--- config.mk ---
export PLATFORM = ihp-sg13g2
export DESIGN_NAME = hazard_unit_mc_flat
export DESIGN_NICKNAME = d
export VERILOG_FILES = /design/src/rtl/hazard_unit_mc_pkg.sv /design/src/rtl/hazard_unit_mc_if.sv /design/src/rtl/hazard_unit_mc_lat_counter.sv /design/src/rtl/hazard_unit_mc.sv /design/src/flat_wrapper.sv
export SDC_FILE = /design/constraint.sdc
export NUM_CORES = 1
export LEC_CHECK = 0
export BUFFER_PORTS_ARGS = -buffer_cell sg13g2_buf_2
export CELL_PAD_IN_SITES_DETAIL_PLACEMENT = 1
export CELL_PAD_IN_SITES_GLOBAL_PLACEMENT = 1
export CORE_AREA = 22 22 85 88
export DETAILED_ROUTE_END_ITERATION = 8
export DIE_AREA = 0 0 107 110
export PLACE_DENSITY_LB_ADDON = 0.1
export SYNTH_ARGS = -nofsm -noshare
export SYNTH_HDL_FRONTEND = slang
export SYNTH_SLANG_ARGS = --single-unit
export TNS_END_PERCENT = 100
--- constraint.sdc ---
create_clock -name clk -period 1.24 [get_ports clk]
set_input_delay 0.124 -clock clk [delete_from_list [all_inputs] [get_ports clk]]
set_output_delay 0.124 -clock clk [all_outputs]
set_load 0.05 [all_outputs]
--- src/rtl/hazard_unit_mc_pkg.sv ---
// Shared opcode/funct constants, the load-stall FSM state type and small
// instruction-class decode helpers for the multi-cycle hazard unit.
// Exports: package hazard_pkg (no ports).
package hazard_pkg;

    localparam logic [5:0] OpSpecial = 6'h00;
    localparam logic [5:0] OpJ       = 6'h02;
    localparam logic [5:0] OpJal     = 6'h03;

    localparam logic [5:0] FnJr      = 6'h08;
    localparam logic [5:0] FnJalr    = 6'h09;
    localparam logic [5:0] FnMfhi    = 6'h10;
    localparam logic [5:0] FnMflo    = 6'h12;
    localparam logic [5:0] FnMult    = 6'h18;
    localparam logic [5:0] FnMultu   = 6'h19;
    localparam logic [5:0] FnDiv     = 6'h1A;
    localparam logic [5:0] FnDivu    = 6'h1B;

    typedef enum logic [0:0] {
        StIdle,
        StLstall
    } load_st_e;

    // Unconditional control transfer decoded in ID.
    function automatic logic is_jump(logic [5:0] op, logic [5:0] fn);
        return (op == OpJ) || (op == OpJal) ||
               ((op == OpSpecial) && ((fn == FnJr) || (fn == FnJalr)));
    endfunction

    // Instructions that touch HI/LO and must wait for the MDU to finish.
    function automatic logic uses_hilo(logic [5:0] op, logic [5:0] fn);
        return (op == OpSpecial) &&
               ((fn == FnMfhi) || (fn == FnMflo) || (fn == FnMult) ||
                (fn == FnMultu) || (fn == FnDiv) || (fn == FnDivu));
    endfunction

endpackage

--- src/rtl/hazard_unit_mc_if.sv ---
// Bundle of ID/EX hazard inputs and pipeline control outputs.
// master: pipeline side (drives instruction fields, receives controls).
// slave:  hazard unit (receives fields, drives pc/if-id enables, flushes,
//         mdu_busy and, with HAZARD_PERF_EN defined, the perf counters).
interface hazard_unit_mc_if #(
    parameter int unsigned REG_AW = 5
);

    logic [REG_AW-1:0] id_rs;
    logic [REG_AW-1:0] id_rt;
    logic [5:0]        id_opcode;
    logic [5:0]        id_funct;
    logic [REG_AW-1:0] ex_rt;
    logic              ex_mem_rd;
    logic              ex_branch_taken;
    logic              ex_mdu_start;

    logic              pc_wr_en;
    logic              if_id_wr_en;
    logic              if_id_flush;
    logic              id_ex_flush;
    logic              mdu_busy;

`ifdef HAZARD_PERF_EN
    logic [31:0]       perf_stall_cycles;
    logic [31:0]       perf_flushes;

    modport master (
        output id_rs, id_rt, id_opcode, id_funct, ex_rt, ex_mem_rd,
               ex_branch_taken, ex_mdu_start,
        input  pc_wr_en, if_id_wr_en, if_id_flush, id_ex_flush, mdu_busy,
               perf_stall_cycles, perf_flushes
    );

    modport slave (
        input  id_rs, id_rt, id_opcode, id_funct, ex_rt, ex_mem_rd,
               ex_branch_taken, ex_mdu_start,
        output pc_wr_en, if_id_wr_en, if_id_flush, id_ex_flush, mdu_busy,
               perf_stall_cycles, perf_flushes
    );
`else
    modport master (
        output id_rs, id_rt, id_opcode, id_funct, ex_rt, ex_mem_rd,
               ex_branch_taken, ex_mdu_start,
        input  pc_wr_en, if_id_wr_en, if_id_flush, id_ex_flush, mdu_busy
    );

    modport slave (
        input  id_rs, id_rt, id_opcode, id_funct, ex_rt, ex_mem_rd,
               ex_branch_taken, ex_mdu_start,
        output pc_wr_en, if_id_wr_en, if_id_flush, id_ex_flush, mdu_busy
    );
`endif

endinterface

--- src/rtl/hazard_unit_mc_lat_counter.sv ---
// hazard_lat_counter: loadable down-counter that saturates at zero.
// Ports: clk_i, reset_i (sync, active-high), clear_i (sync clear),
//        load_i/load_val_i (load, beats decrement), dec_i (count down),
//        cnt_o (current value), nonzero_o (cnt_o != 0).
module hazard_lat_counter #(
    parameter int unsigned Width = 1
) (
    input  logic             clk_i,
    input  logic             reset_i,
    input  logic             clear_i,
    input  logic             load_i,
    input  logic [Width-1:0] load_val_i,
    input  logic             dec_i,
    output logic [Width-1:0] cnt_o,
    output logic             nonzero_o
);

    logic [Width-1:0] cnt_q, cnt_d;

    always_comb begin
        cnt_d = cnt_q;
        if (clear_i) begin
            cnt_d = '0;
        end else if (load_i) begin
            cnt_d = load_val_i;
        end else if (dec_i && (cnt_q != '0)) begin
            cnt_d = cnt_q - Width'(1);
        end
    end

    always_ff @(posedge clk_i) begin
        if (reset_i) begin
            cnt_q <= '0;
        end else begin
            cnt_q <= cnt_d;
        end
    end

    assign cnt_o     = cnt_q;
    assign nonzero_o = (cnt_q != '0);

endmodule

--- src/rtl/hazard_unit_mc.sv ---
// hazard_unit_mc: multi-cycle hazard control beside the ID stage.
// Handles load-use stalls lasting LOAD_LAT cycles, HI/LO stalls while the
// multiply/divide unit is busy for MDU_LAT cycles, jump and taken-branch
// flushes. Priority: reset > branch > load stall > MDU stall > jump.
// Ports: clk, reset (synchronous, active-high), hz (hazard_unit_mc_if.slave).
// Optional: define HAZARD_PERF_EN to add saturating perf_stall_cycles and
// perf_flushes counters on the interface.
module hazard_unit_mc
    import hazard_pkg::*;
#(
    parameter int unsigned REG_AW   = 5,
    parameter int unsigned LOAD_LAT = 1,
    parameter int unsigned MDU_LAT  = 32
) (
    input logic              clk,
    input logic              reset,
    hazard_unit_mc_if.slave  hz
);

    localparam int unsigned LoadCw = $clog2(LOAD_LAT + 1);
    localparam int unsigned MduCw  = $clog2(MDU_LAT + 1);
    localparam logic [LoadCw-1:0] LoadInit = LoadCw'(LOAD_LAT - 1);
    localparam logic [MduCw-1:0]  MduInit  = MduCw'(MDU_LAT - 1);

    logic [REG_AW-1:0] rs, rt, ert;
    assign rs  = hz.id_rs;
    assign rt  = hz.id_rt;
    assign ert = hz.ex_rt;

    logic branch, load_hit, load_start, load_stall, mdu_stall, jump;
    logic [LoadCw-1:0] load_cnt;
    logic              load_nz;
    logic [MduCw-1:0]  unused_mdu_cnt;
    logic              mdu_nz, mdu_busy;
    load_st_e          state_q;

    assign branch   = hz.ex_branch_taken;
    // $zero is hard-wired, so a load into it can never create a dependency.
    assign load_hit = hz.ex_mem_rd && (ert != '0) && ((ert == rs) || (ert == rt));

    // A single-cycle latency is covered entirely by the IDLE-state stall.
    assign load_start = !branch && (state_q == StIdle) && load_hit && (LOAD_LAT > 1);
    assign load_stall = ((state_q == StLstall) && load_nz) ||
                        ((state_q == StIdle) && load_hit);

    always_ff @(posedge clk) begin
        if (reset) begin
            state_q <= StIdle;
        end else begin
            unique case (state_q)
                StIdle: begin
                    if (load_start) begin
                        state_q <= StLstall;
                    end
                end
                StLstall: begin
                    if (branch || (load_cnt == LoadCw'(1))) begin
                        state_q <= StIdle;
                    end
                end
                default: state_q <= StIdle;
            endcase
        end
    end

    hazard_lat_counter #(
        .Width (LoadCw)
    ) u_load_cnt (
        .clk_i      (clk),
        .reset_i    (reset),
        .clear_i    (branch),
        .load_i     (load_start),
        .load_val_i (LoadInit),
        .dec_i      (state_q == StLstall),
        .cnt_o      (load_cnt),
        .nonzero_o  (load_nz)
    );

    hazard_lat_counter #(
        .Width (MduCw)
    ) u_mdu_cnt (
        .clk_i      (clk),
        .reset_i    (reset),
        .clear_i    (1'b0),
        .load_i     (hz.ex_mdu_start),
        .load_val_i (MduInit),
        .dec_i      (1'b1),
        .cnt_o      (unused_mdu_cnt),
        .nonzero_o  (mdu_nz)
    );

    // The issuing cycle already counts as busy.
    assign mdu_busy  = !reset && (mdu_nz || hz.ex_mdu_start);
    assign mdu_stall = mdu_busy && uses_hilo(hz.id_opcode, hz.id_funct);
    assign jump      = is_jump(hz.id_opcode, hz.id_funct);

    logic pc_wr_en, if_id_wr_en, if_id_flush, id_ex_flush;

    always_comb begin
        pc_wr_en    = 1'b1;
        if_id_wr_en = 1'b1;
        if_id_flush = 1'b0;
        id_ex_flush = 1'b0;
        if (reset) begin
            // Pipeline free-runs during reset.
        end else if (branch) begin
            if_id_flush = 1'b1;
            id_ex_flush = 1'b1;
        end else if (load_stall || mdu_stall) begin
            pc_wr_en    = 1'b0;
            if_id_wr_en = 1'b0;
            id_ex_flush = 1'b1;
        end else if (jump) begin
            if_id_flush = 1'b1;
        end
    end

    assign hz.pc_wr_en    = pc_wr_en;
    assign hz.if_id_wr_en = if_id_wr_en;
    assign hz.if_id_flush = if_id_flush;
    assign hz.id_ex_flush = id_ex_flush;
    assign hz.mdu_busy    = mdu_busy;

`ifdef HAZARD_PERF_EN
    logic [31:0] perf_stall_q, perf_stall_d;
    logic [31:0] perf_flush_q, perf_flush_d;

    always_comb begin
        perf_stall_d = perf_stall_q;
        perf_flush_d = perf_flush_q;
        if (!pc_wr_en && (perf_stall_q != '1)) begin
            perf_stall_d = perf_stall_q + 32'd1;
        end
        if ((if_id_flush || id_ex_flush) && (perf_flush_q != '1)) begin
            perf_flush_d = perf_flush_q + 32'd1;
        end
    end

    always_ff @(posedge clk) begin
        if (reset) begin
            perf_stall_q <= '0;
            perf_flush_q <= '0;
        end else begin
            perf_stall_q <= perf_stall_d;
            perf_flush_q <= perf_flush_d;
        end
    end

    assign hz.perf_stall_cycles = perf_stall_q;
    assign hz.perf_flushes      = perf_flush_q;
`endif

endmodule

--- src/flat_wrapper.sv ---
// flat-port wrapper written by rule: the top's interface ports become plain ports
module hazard_unit_mc_flat import hazard_pkg::*;
#(
    parameter int unsigned REG_AW   = 5,
    parameter int unsigned LOAD_LAT = 1,
    parameter int unsigned MDU_LAT  = 32
)
  (clk, reset, hz_id_rs, hz_id_rt, hz_id_opcode, hz_id_funct, hz_ex_rt, hz_ex_mem_rd, hz_ex_branch_taken, hz_ex_mdu_start, hz_pc_wr_en, hz_if_id_wr_en, hz_if_id_flush, hz_id_ex_flush, hz_mdu_busy);
  hazard_unit_mc_if #(.REG_AW(REG_AW)) hz_i ();
  input logic clk;
  input logic reset;
  input wire logic [$bits(hz_i.id_rs)-1:0] hz_id_rs;
  input wire logic [$bits(hz_i.id_rt)-1:0] hz_id_rt;
  input wire logic [$bits(hz_i.id_opcode)-1:0] hz_id_opcode;
  input wire logic [$bits(hz_i.id_funct)-1:0] hz_id_funct;
  input wire logic [$bits(hz_i.ex_rt)-1:0] hz_ex_rt;
  input wire logic [$bits(hz_i.ex_mem_rd)-1:0] hz_ex_mem_rd;
  input wire logic [$bits(hz_i.ex_branch_taken)-1:0] hz_ex_branch_taken;
  input wire logic [$bits(hz_i.ex_mdu_start)-1:0] hz_ex_mdu_start;
  output wire logic [$bits(hz_i.pc_wr_en)-1:0] hz_pc_wr_en;
  output wire logic [$bits(hz_i.if_id_wr_en)-1:0] hz_if_id_wr_en;
  output wire logic [$bits(hz_i.if_id_flush)-1:0] hz_if_id_flush;
  output wire logic [$bits(hz_i.id_ex_flush)-1:0] hz_id_ex_flush;
  output wire logic [$bits(hz_i.mdu_busy)-1:0] hz_mdu_busy;
  assign hz_i.id_rs = hz_id_rs;
  assign hz_i.id_rt = hz_id_rt;
  assign hz_i.id_opcode = hz_id_opcode;
  assign hz_i.id_funct = hz_id_funct;
  assign hz_i.ex_rt = hz_ex_rt;
  assign hz_i.ex_mem_rd = hz_ex_mem_rd;
  assign hz_i.ex_branch_taken = hz_ex_branch_taken;
  assign hz_i.ex_mdu_start = hz_ex_mdu_start;
  assign hz_pc_wr_en = hz_i.pc_wr_en;
  assign hz_if_id_wr_en = hz_i.if_id_wr_en;
  assign hz_if_id_flush = hz_i.if_id_flush;
  assign hz_id_ex_flush = hz_i.id_ex_flush;
  assign hz_mdu_busy = hz_i.mdu_busy;
  hazard_unit_mc #(.REG_AW(REG_AW), .LOAD_LAT(LOAD_LAT), .MDU_LAT(MDU_LAT)) u_core (.clk(clk), .reset(reset), .hz(hz_i));
endmodule
# Word level (Yosys, flattened, before mapping)
# Cells that the tools add are included.
# word_totals
output_inout_bits	5
input_bits	32
ff_bits	8
word_cells	61
# classes
n_eq_ne	12
n_addsub	2
reduce_logical	28
muxes	14
bitwise_logic	1
# op_table
op	count
6-bit by 5-bit equality test with 1-bit output (second input constant)	6
1-bit logical OR	13
6-bit by 2-bit equality test with 1-bit output (second input constant)	2
6-bit by 4-bit equality test with 1-bit output (second input constant)	2
1-bit two-way mux	11
5-bit equality test	2
5-bit two-way mux	2
1-bit logical AND	8
6-bit logical NOT	1
6-bit nonzero test	1
6-bit by 1-bit subtractor with 6-bit output (second input constant)	1
5-bit nonzero test	1
2-bit OR reduction	2
1-bit one-hot mux with 2 select lines	1
2-bit nonzero test	1
1-bit logical NOT	1
1-bit inverter	1
1-bit subtractor (second input constant)	1

# Depth between registers and ports, before layout
# Gate-level depths: netlist of run 1.
# logic_depth
ltp_word	12
ltp_mapped	6
ltp_nobuf	5

# Cells and area by module
# From an unflattened synthesis of run 1, not the netlist that was laid out.
# hier_totals
cells_unflattened	96
hier_area_um2	1271.8
# modules_own_cells
mod	area_per_inst_um2	n_inst	seq_area_each_um2	cells_per_inst
hazard_lat_counter at u_core.u_mdu_cnt	640.5	1	293.9	43
hazard_unit_mc	526.1	1	49.0	45
hazard_lat_counter at u_core.u_load_cnt	105.2	1	49.0	8

# Worst setup path after synthesis of run 1
# Ideal clock, no wire load.
# synth_timing
kind	reg2out
from	register u_core.u_mdu_cnt.cnt_q[0] (netlist: u_core.u_mdu_cnt.cnt_o[0])
to	output port hz_pc_wr_en
arrival_time_ns	1.302
stages_incl_launch_ff	6
setup_slack_ns	-0.186
required_time_ns	1.116
path_buffers	1
path_cell_list	dfrbpq_1 or3_2 nor3_2 nor3_1 o21ai_1 buf_1
# synth_via
elab_chain_cells	8
# synth_rtl
item	line_no	source
start, declared	hazard_unit_mc_lat_counter.sv:18	logic [Width-1:0] cnt_q, cnt_d;
start signal, assigned	hazard_unit_mc_lat_counter.sv:35	cnt_q <= cnt_d;
6-bit nonzero test	hazard_unit_mc_lat_counter.sv:40	assign nonzero_o = (cnt_q != '0);
1-bit logical OR	hazard_unit_mc.sv:93	assign mdu_busy = !reset && (mdu_nz || hz.ex_mdu_start);
1-bit logical AND	hazard_unit_mc.sv:93	
1-bit logical AND	hazard_unit_mc.sv:94	assign mdu_stall = mdu_busy && uses_hilo(hz.id_opcode, hz.id_funct);
1-bit logical OR	hazard_unit_mc.sv:109	end else if (load_stall || mdu_stall) begin
1-bit two-way mux (3 in series)	--	
end, declared	flat_wrapper.sv:20	output wire logic [$bits(hz_i.pc_wr_en)-1:0] hz_pc_wr_en;
# Every way passes these cells.

# Worst setup path in the final report of run 1
# layout_timing
from	register u_core.u_mdu_cnt.cnt_q[1] (netlist: u_core.u_mdu_cnt.cnt_o[1])
to	output port hz_if_id_wr_en
# layout_via
elab_chain_cells	8
# layout_rtl
item	line_no	source
6-bit nonzero test	hazard_unit_mc_lat_counter.sv:40	
1-bit logical OR	hazard_unit_mc.sv:93	
1-bit logical AND	hazard_unit_mc.sv:93	
1-bit logical AND	hazard_unit_mc.sv:94	
1-bit logical OR	hazard_unit_mc.sv:109	
1-bit two-way mux	hazard_unit_mc.sv:109	
1-bit two-way mux	hazard_unit_mc.sv:106	end else if (branch) begin
1-bit two-way mux	hazard_unit_mc.sv:104	if (reset) begin
end, declared	flat_wrapper.sv:21	output wire logic [$bits(hz_i.if_id_wr_en)-1:0] hz_if_id_wr_en;
# Every way passes these cells.

==> results of run 1 <==
[layout by cell type (no fill, tap or decap)]
| cell | count |
|---|---|
| or3_1 | 1 |
| or4_1 | 1 |
| a21oi_1 | 7 |
| nand4_1 | 1 |
| a22oi_1 | 1 |
| nand2_1 | 2 |
| nor4_2 | 1 |
| o21ai_1 | 4 |
| xor2_1 | 10 |
| nor2_1 | 7 |
| buf_1 | 7 |
| tiehi | 8 |
| buf_2 | 37 |
| or2_1 | 2 |
| nand2b_1 | 6 |
| and3_1 | 1 |
| nor2b_1 | 3 |
| nand3_1 | 1 |
| or2_2 | 1 |
| inv_1 | 4 |
| buf_4 | 2 |
| dfrbpq_1 | 6 |
| nor4_1 | 2 |
| nor3_1 | 2 |
| or3_2 | 1 |
| nor3_2 | 5 |
| dfrbpq_2 | 2 |
| a21o_1 | 1 |
| a21oi_2 | 1 |
| nor2_2 | 1 |
[worst register-to-register path, stage delays in order (launching register included)]
cell	delay [ns]
dfrbpq_2	0.19
or3_2	0.21
buf_1	0.09
or2_1	0.14
a21oi_1	0.09
nor2_1	0.04
[power groups by stage]
stage          sequential (mW)  clock, mW  combinational [mW]
2_1_floorplan            0.371          0              0.0758
6_report                 0.370      0.104               0.140
3_5_place_dp             0.373          0               0.131
4_1_cts                  0.368      0.108               0.132
3_3_place_gp             0.373          0               0.130
5_1_grt                  0.370      0.117               0.153
[sequential cells by signal, indices dropped and copies added (netlist names)]
signal / flops
u_core.u_mdu_cnt.cnt_o: 6
u_core.state_q: 1
u_core.u_load_cnt.cnt_o: 1
[layer usage]
| layer | vias up | global-route usage | routed length, um |
|---|---|---|---|
| Metal3 | 2 | 0.0557 | 1270 |
| Metal5 | - | 0 | 0 |
| Metal4 | 0 | 0 | 6 |
| Metal1 | 363 | - | - |
| Metal2 | 254 | 0.0886 | 1670 |
[how the worst min path moves through the flow]
| stage | cells after the start | slack, ns | end |
|---|---|---|---|
| 6_report | 2 | 0.12 | u_core.u_load_cnt.cnt_o |
| 5_1_grt | 2 | 0.12 | u_core.u_load_cnt.cnt_o |
| 4_1_cts | 2 | 0.11 | u_core.u_load_cnt.cnt_o |
| 3_5_place_dp | 2 | 0.28 | u_core.u_load_cnt.cnt_o |
| 3_3_place_gp | 2 | 0.27 | u_core.u_mdu_cnt.cnt_o[5] |
| 2_1_floorplan | 1 | 0.18 | u_core.u_load_cnt.cnt_o |
[cells by family after synthesis]
group,count (synthesis),synth area share
and+or+nand+nor,38,0.356
buffers and inverters,6,0.0325
xor gates and xnor gates,10,0.130
DFF,8,0.351
AOI/OAI and AO/OA,14,0.124
other,1,0.00650
[area by class of cell]
type	count	area, sq um	share of cell area
Timing Repair Buffer	43	388	0.246
Clock buffer	3	27.2	0.0172
Inverter	4	21.8	0.0138
Multi-Input combinational cell	62	688	0.436
Sequential cell	8	396	0.251
Tie cell	8	58.1	0.0368
[timing repair]
item | CTS | global route
setup endpoints to repair | 0 | 3
gates resized for setup | 0 | 4
setup buffers | 0 | 6
==> impl_metrics.json, run 1 <==
{
  "clockRootBuffer": "buf_2",
  "drv_fanout": 0,
  "globalRouteOverflowTotal": 0,
  "row_count": 17,
  "cts_tree": "done",
  "ys_seq_area_frac": 0.351,
  "vias_per_cell": 4.84,
  "r2r_setup_slack_ns": 0.37,
  "share_seq_of_total_power": 0.603,
  "syn_inst": 77,
  "diodes": 0,
  "dp.cells": 119,
  "irDropWorstVdd_uv": 1210,
  "worstMarginPinSlew_ns": 0.141,
  "grt_pass1_vias": 691,
  "crit_end": "hz_if_id_wr_en",
  "hold_viol_final": 0,
  "fin_hold_ws_ns": 0.118,
  "crit_type": "register to output pin",
  "drive_gt1_frac": 0.398,
  "p_per_area_nw_per_um2": 389,
  "period_share": 0.939,
  "route.detailed.wl_per_inst_um": 23.0,
  "utilization": 0.391,
  "ant_nets": 0,
  "grt_pass1_wl_um": 4390,
  "die_area_sq_um": 11800,
  "clockPowerShare": 0.169,
  "r2r-end": "u_core.u_mdu_cnt.cnt_o[0]",
  "cp-end-kind": "output pin",
  "min_from": "hz_ex_branch_taken",
  "nNetsFinal": 162,
  "final_cells": 128,
  "dp_hpwl_um": 2500,
  "gp_congestion": 0.537,
  "p_sw_mw": 0.131,
  "antenna_found_initial": 0,
  "rr_worst_depth": 5,
  "clkSinkCount": 8,
  "cp_max_fo": 5,
  "power_mw": 0.613,
  "cts_buffers": 3,
  "synth_top_area_share": 0.351,
  "synth_ff_type": "dfrbpq_1",
  "cp.depth": 5,
  "fin_crit_ns": 1.16,
  "die_x_um": 107,
  "clockBufferDepth": 2,
  "setup_tns_ns": 0,
  "p_leak_nw": 147,
  "placed_area_sq_um": 1490,
  "crit_top_cell": "nor3_2",
  "stdcell_area_sq_um": 1580,
  "clock_latency_ns": 0.15,
  "grtUsageTotal": 0.0352,
  "combPwrFrac": 0.228,
  "cp_num_buf_inv": 1,
  "slew_headroom": 0.944,
  "drc_errors": 0,
  "slowest_delay_ns": 0.21,
  "skew_ns": 0.00127,
  "layout_setup_ws_ns": 0.0757,
  "synth_most_common_cell": "xor2_1",
  "switching_share": 0.214,
  "synth_cell_types": 27,
  "reg2reg_from": "u_core.u_mdu_cnt.cnt_o[1]",
  "maxCapViolCount": 0,
  "startpoint_type": "register",
  "drt_iter0_drc": 22,
  "synth.largest_area_cell": "dfrbpq_1",
  "drt_pass1_iterations": 4,
  "p_int_mw": 0.482,
  "finalSetupViolCount": 0,
  "synth_area_leaders": "dfrbpq_1, xor2_1, nor3_2",
  "area_growth_pct": 41.5,
  "drt_wl_total_um": 2940,
  "boundaryPins": 37,
  "path_cells": "or3_2 > nor3_2 > nor3_2 > o21ai_1 > buf_4",
  "cts-hold-fix-buffers": 0,
  "vias": 619,
  "critPathArrivalTime_ns": 1.04,
  "cp_slowest_cell": "or3_2",
  "synth_seq_cells": 8,
  "nFillCells": 317,
  "synth.avg_cell_area_sq_um": 14.5,
  "crit_path_start": "u_core.u_mdu_cnt.cnt_o[1]",
  "die_h_um": 110,
  "fmax_ghz": 0.859,
  "slew_violations": 0,
  "rsz0062_at_grt": "yes",
  "taps": 0,
  "grt_max_degree": 8,
  "start_util": 0.276,
  "htreeDepth": 1,
  "status": "complete, no violations",
  "cts.clk_slew.worst_paths_ns": 0.05,
  "syn_area_sq_um": 1120,
  "pre_cts_ws_ns": 0.177,
  "hp-class": "primary input to register",
  "yosys-top-cells-count": "xor2_1, dfrbpq_1, a21oi_1, nor2_1, nand2b_1",
  "worstPathRequired_ns": 1.12,
  "fp.coreArea_sq_um": 4040,
  "crit_family": "simple AND/OR/NAND/NOR gates",
  "ys_warn_count": 1,
  "portBuffers": 36
}
Note: power is estimated with default switching activity, not from simulation.
==> inputs of run 2 (changes only) <==
- CTS_BUF_LIST: unset -> sg13g2_buf_8
==> impl_metrics.json, run 2 (synthesis results as in run 1) <==
{
  "hold_viol_final": 0,
  "taps": 0,
  "row_count": 17,
  "p_per_area_nw_per_um2": 481,
  "globalRouteOverflowTotal": 0,
  "hp-class": "primary input to register",
  "fp.coreArea_sq_um": 4040,
  "drive_gt1_frac": 0.402,
  "reg2reg_from": "u_core.u_mdu_cnt.cnt_o[1]",
  "p_int_mw": 0.607,
  "worstPathRequired_ns": 1.12,
  "combPwrFrac": 0.173,
  "drt_wl_total_um": 2830,
  "cts_buffers": 3,
  "layout_setup_ws_ns": 0.0830,
  "switching_share": 0.194,
  "nNetsFinal": 156,
  "gp_congestion": 0.537,
  "drv_fanout": 0,
  "clkSinkCount": 8,
  "slew_violations": 0,
  "final_common_cell": "buf_2",
  "min_to": "u_core.u_load_cnt.cnt_o",
  "drt_pass1_iterations": 4,
  "largest_reg_flops": 6,
  "antenna_found_initial": 0,
  "path_cells": "or3_2 > nor3_2 > nor3_2 > o21ai_1 > buf_2",
  "final_cell_mix": "buf_2, xor2_1, dfrbpq_1, tiehi",
  "holdPathStages": 2,
  "r2r-end": "u_core.u_mdu_cnt.cnt_o[4]",
  "power_mw": 0.753,
  "grt_max_degree": 8,
  "critPathArrivalTime_ns": 1.03,
  "share_seq_of_total_power": 0.492,
  "min_from": "hz_ex_branch_taken",
  "clock_latency_ns": 0.12,
  "portBuffers": 36,
  "die_area_sq_um": 11800,
  "area_growth_pct": 40.2,
  "fin_hold_ws_ns": 0.149,
  "setup_tns_ns": 0,
  "status": "complete, no violations",
  "ant_nets": 0,
  "boundaryPins": 37,
  "cp-end-kind": "output pin",
  "fmax_ghz": 0.864,
  "clockPowerShare": 0.335,
  "cp_max_fo": 6,
  "startpoint_type": "register",
  "route.detailed.wl_per_inst_um": 23.2,
  "fin_crit_ns": 1.16,
  "crit_top_cell": "nor3_2",
  "skew_ns": 0.000261,
  "vias_per_cell": 4.90,
  "grtUsageTotal": 0.0350,
  "maxCapViolCount": 0,
  "worstMarginPinSlew_ns": 0.145,
  "cp_slowest_cell": "or3_2",
  "dp.cells": 119,
  "final_cells": 122,
  "rr_worst_depth": 4,
  "period_share": 0.933,
  "die_h_um": 110,
  "die_x_um": 107,
  "r2r_setup_slack_ns": 0.43,
  "p_sw_mw": 0.146,
  "cts_tree": "done",
  "pre_cts_ws_ns": 0.177,
  "vias": 598,
  "irDropWorstVdd_uv": 1520,
  "drt_iter0_drc": 13,
  "cts_resized": 0,
  "htreeDepth": 1,
  "clockBufferDepth": 2,
  "dp_hpwl_um": 2500,
  "start_util": 0.276,
  "grt_pass1_vias": 684,
  "grt_pass1_wl_um": 4290,
  "p_leak_nw": 150,
  "diodes": 0,
  "crit_type": "register to output pin",
  "cts.clk_slew.worst_paths_ns": 0.02,
  "rsz0062_at_grt": "yes",
  "crit_path_start": "u_core.u_mdu_cnt.cnt_o[1]",
  "slowest_delay_ns": 0.22,
  "drc_errors": 0,
  "clockRootBuffer": "buf_8",
  "finalSetupViolCount": 0,
  "slew_headroom": 0.942,
  "cts-hold-fix-buffers": 0
}
[run 2: cell count changes in the layout (fill, tap and decap cells not counted)]
cell / previous run / this run
buf_1: 7 / 1
buf_2: 37 / 36
buf_4: 2 / 0
buf_8: 0 / 3
dfrbpq_1: 6 / 8
dfrbpq_2: 2 / 0
[run 2: power groups by stage]
stage / clock (mW) / combinational, mW / sequential (mW)
floorplan: 0 / 0.0758 / 0.371
global placement: 0 / 0.130 / 0.373
detailed placement: 0 / 0.131 / 0.373
CTS: 0.260 / 0.131 / 0.371
global route: 0.272 / 0.143 / 0.372
finish: 0.252 / 0.130 / 0.371
[run 2: layer usage]
| layer | wire length, um | vias to the layer above | global-route usage |
|---|---|---|---|
| Metal1 | - | 350 | - |
| Metal2 | 1580 | 246 | 0.0882 |
| Metal3 | 1250 | 2 | 0.0554 |
| Metal4 | 5 | 0 | 0 |
| Metal5 | 0 | - | 0 |
[run 2: timing repair]
action,in CTS,in global routing
setup buffers,0,0
endpoints found under the setup margin,0,1
endpoints found under the hold margin,0,0
[run 2: area by class of cell]
type / count / area (sq um)
multi-input cells: 62 / 688
repair buffers: 37 / 334
inverters: 4 / 21.8
fillers: 312 / 2480
tie cells: 8 / 58.1
flip-flops and latches: 8 / 392
clock buffers: 3 / 70.8
[run 2: metrics by stage]
| stage | utilization | instance area [sq um] |
|---|---|---|
| after floorplan | - | 1180 |
| after global placement | 0.370 | 1490 |
| after detailed placement | 0.370 | 1490 |
| after CTS | 0.387 | 1560 |
| after global routing | 0.387 | 1560 |
| final | 0.387 | 1560 |
[run 2: how the worst max path moves through the flow]
stage | endpoint | slack [ns] | depth (start not counted)
after detailed placement | hz_if_id_wr_en | 0.18 | 6
after floorplan | hz_pc_wr_en | -0.14 | 5
after global placement | hz_pc_wr_en | 0.19 | 7
final | hz_if_id_wr_en | 0.08 | 5
after CTS | hz_if_id_wr_en | 0.06 | 5
after global routing | hz_if_id_wr_en | -0.0007 | 5
[run 2: critical path, delay by kind of cell (launching register included)]
family                 cells  cell delay (ns)
and+or+nand+nor            3             0.44
DFF                        1             0.18
AOI/OAI and AO/OA          1             0.11
buffers and inverters      1             0.18
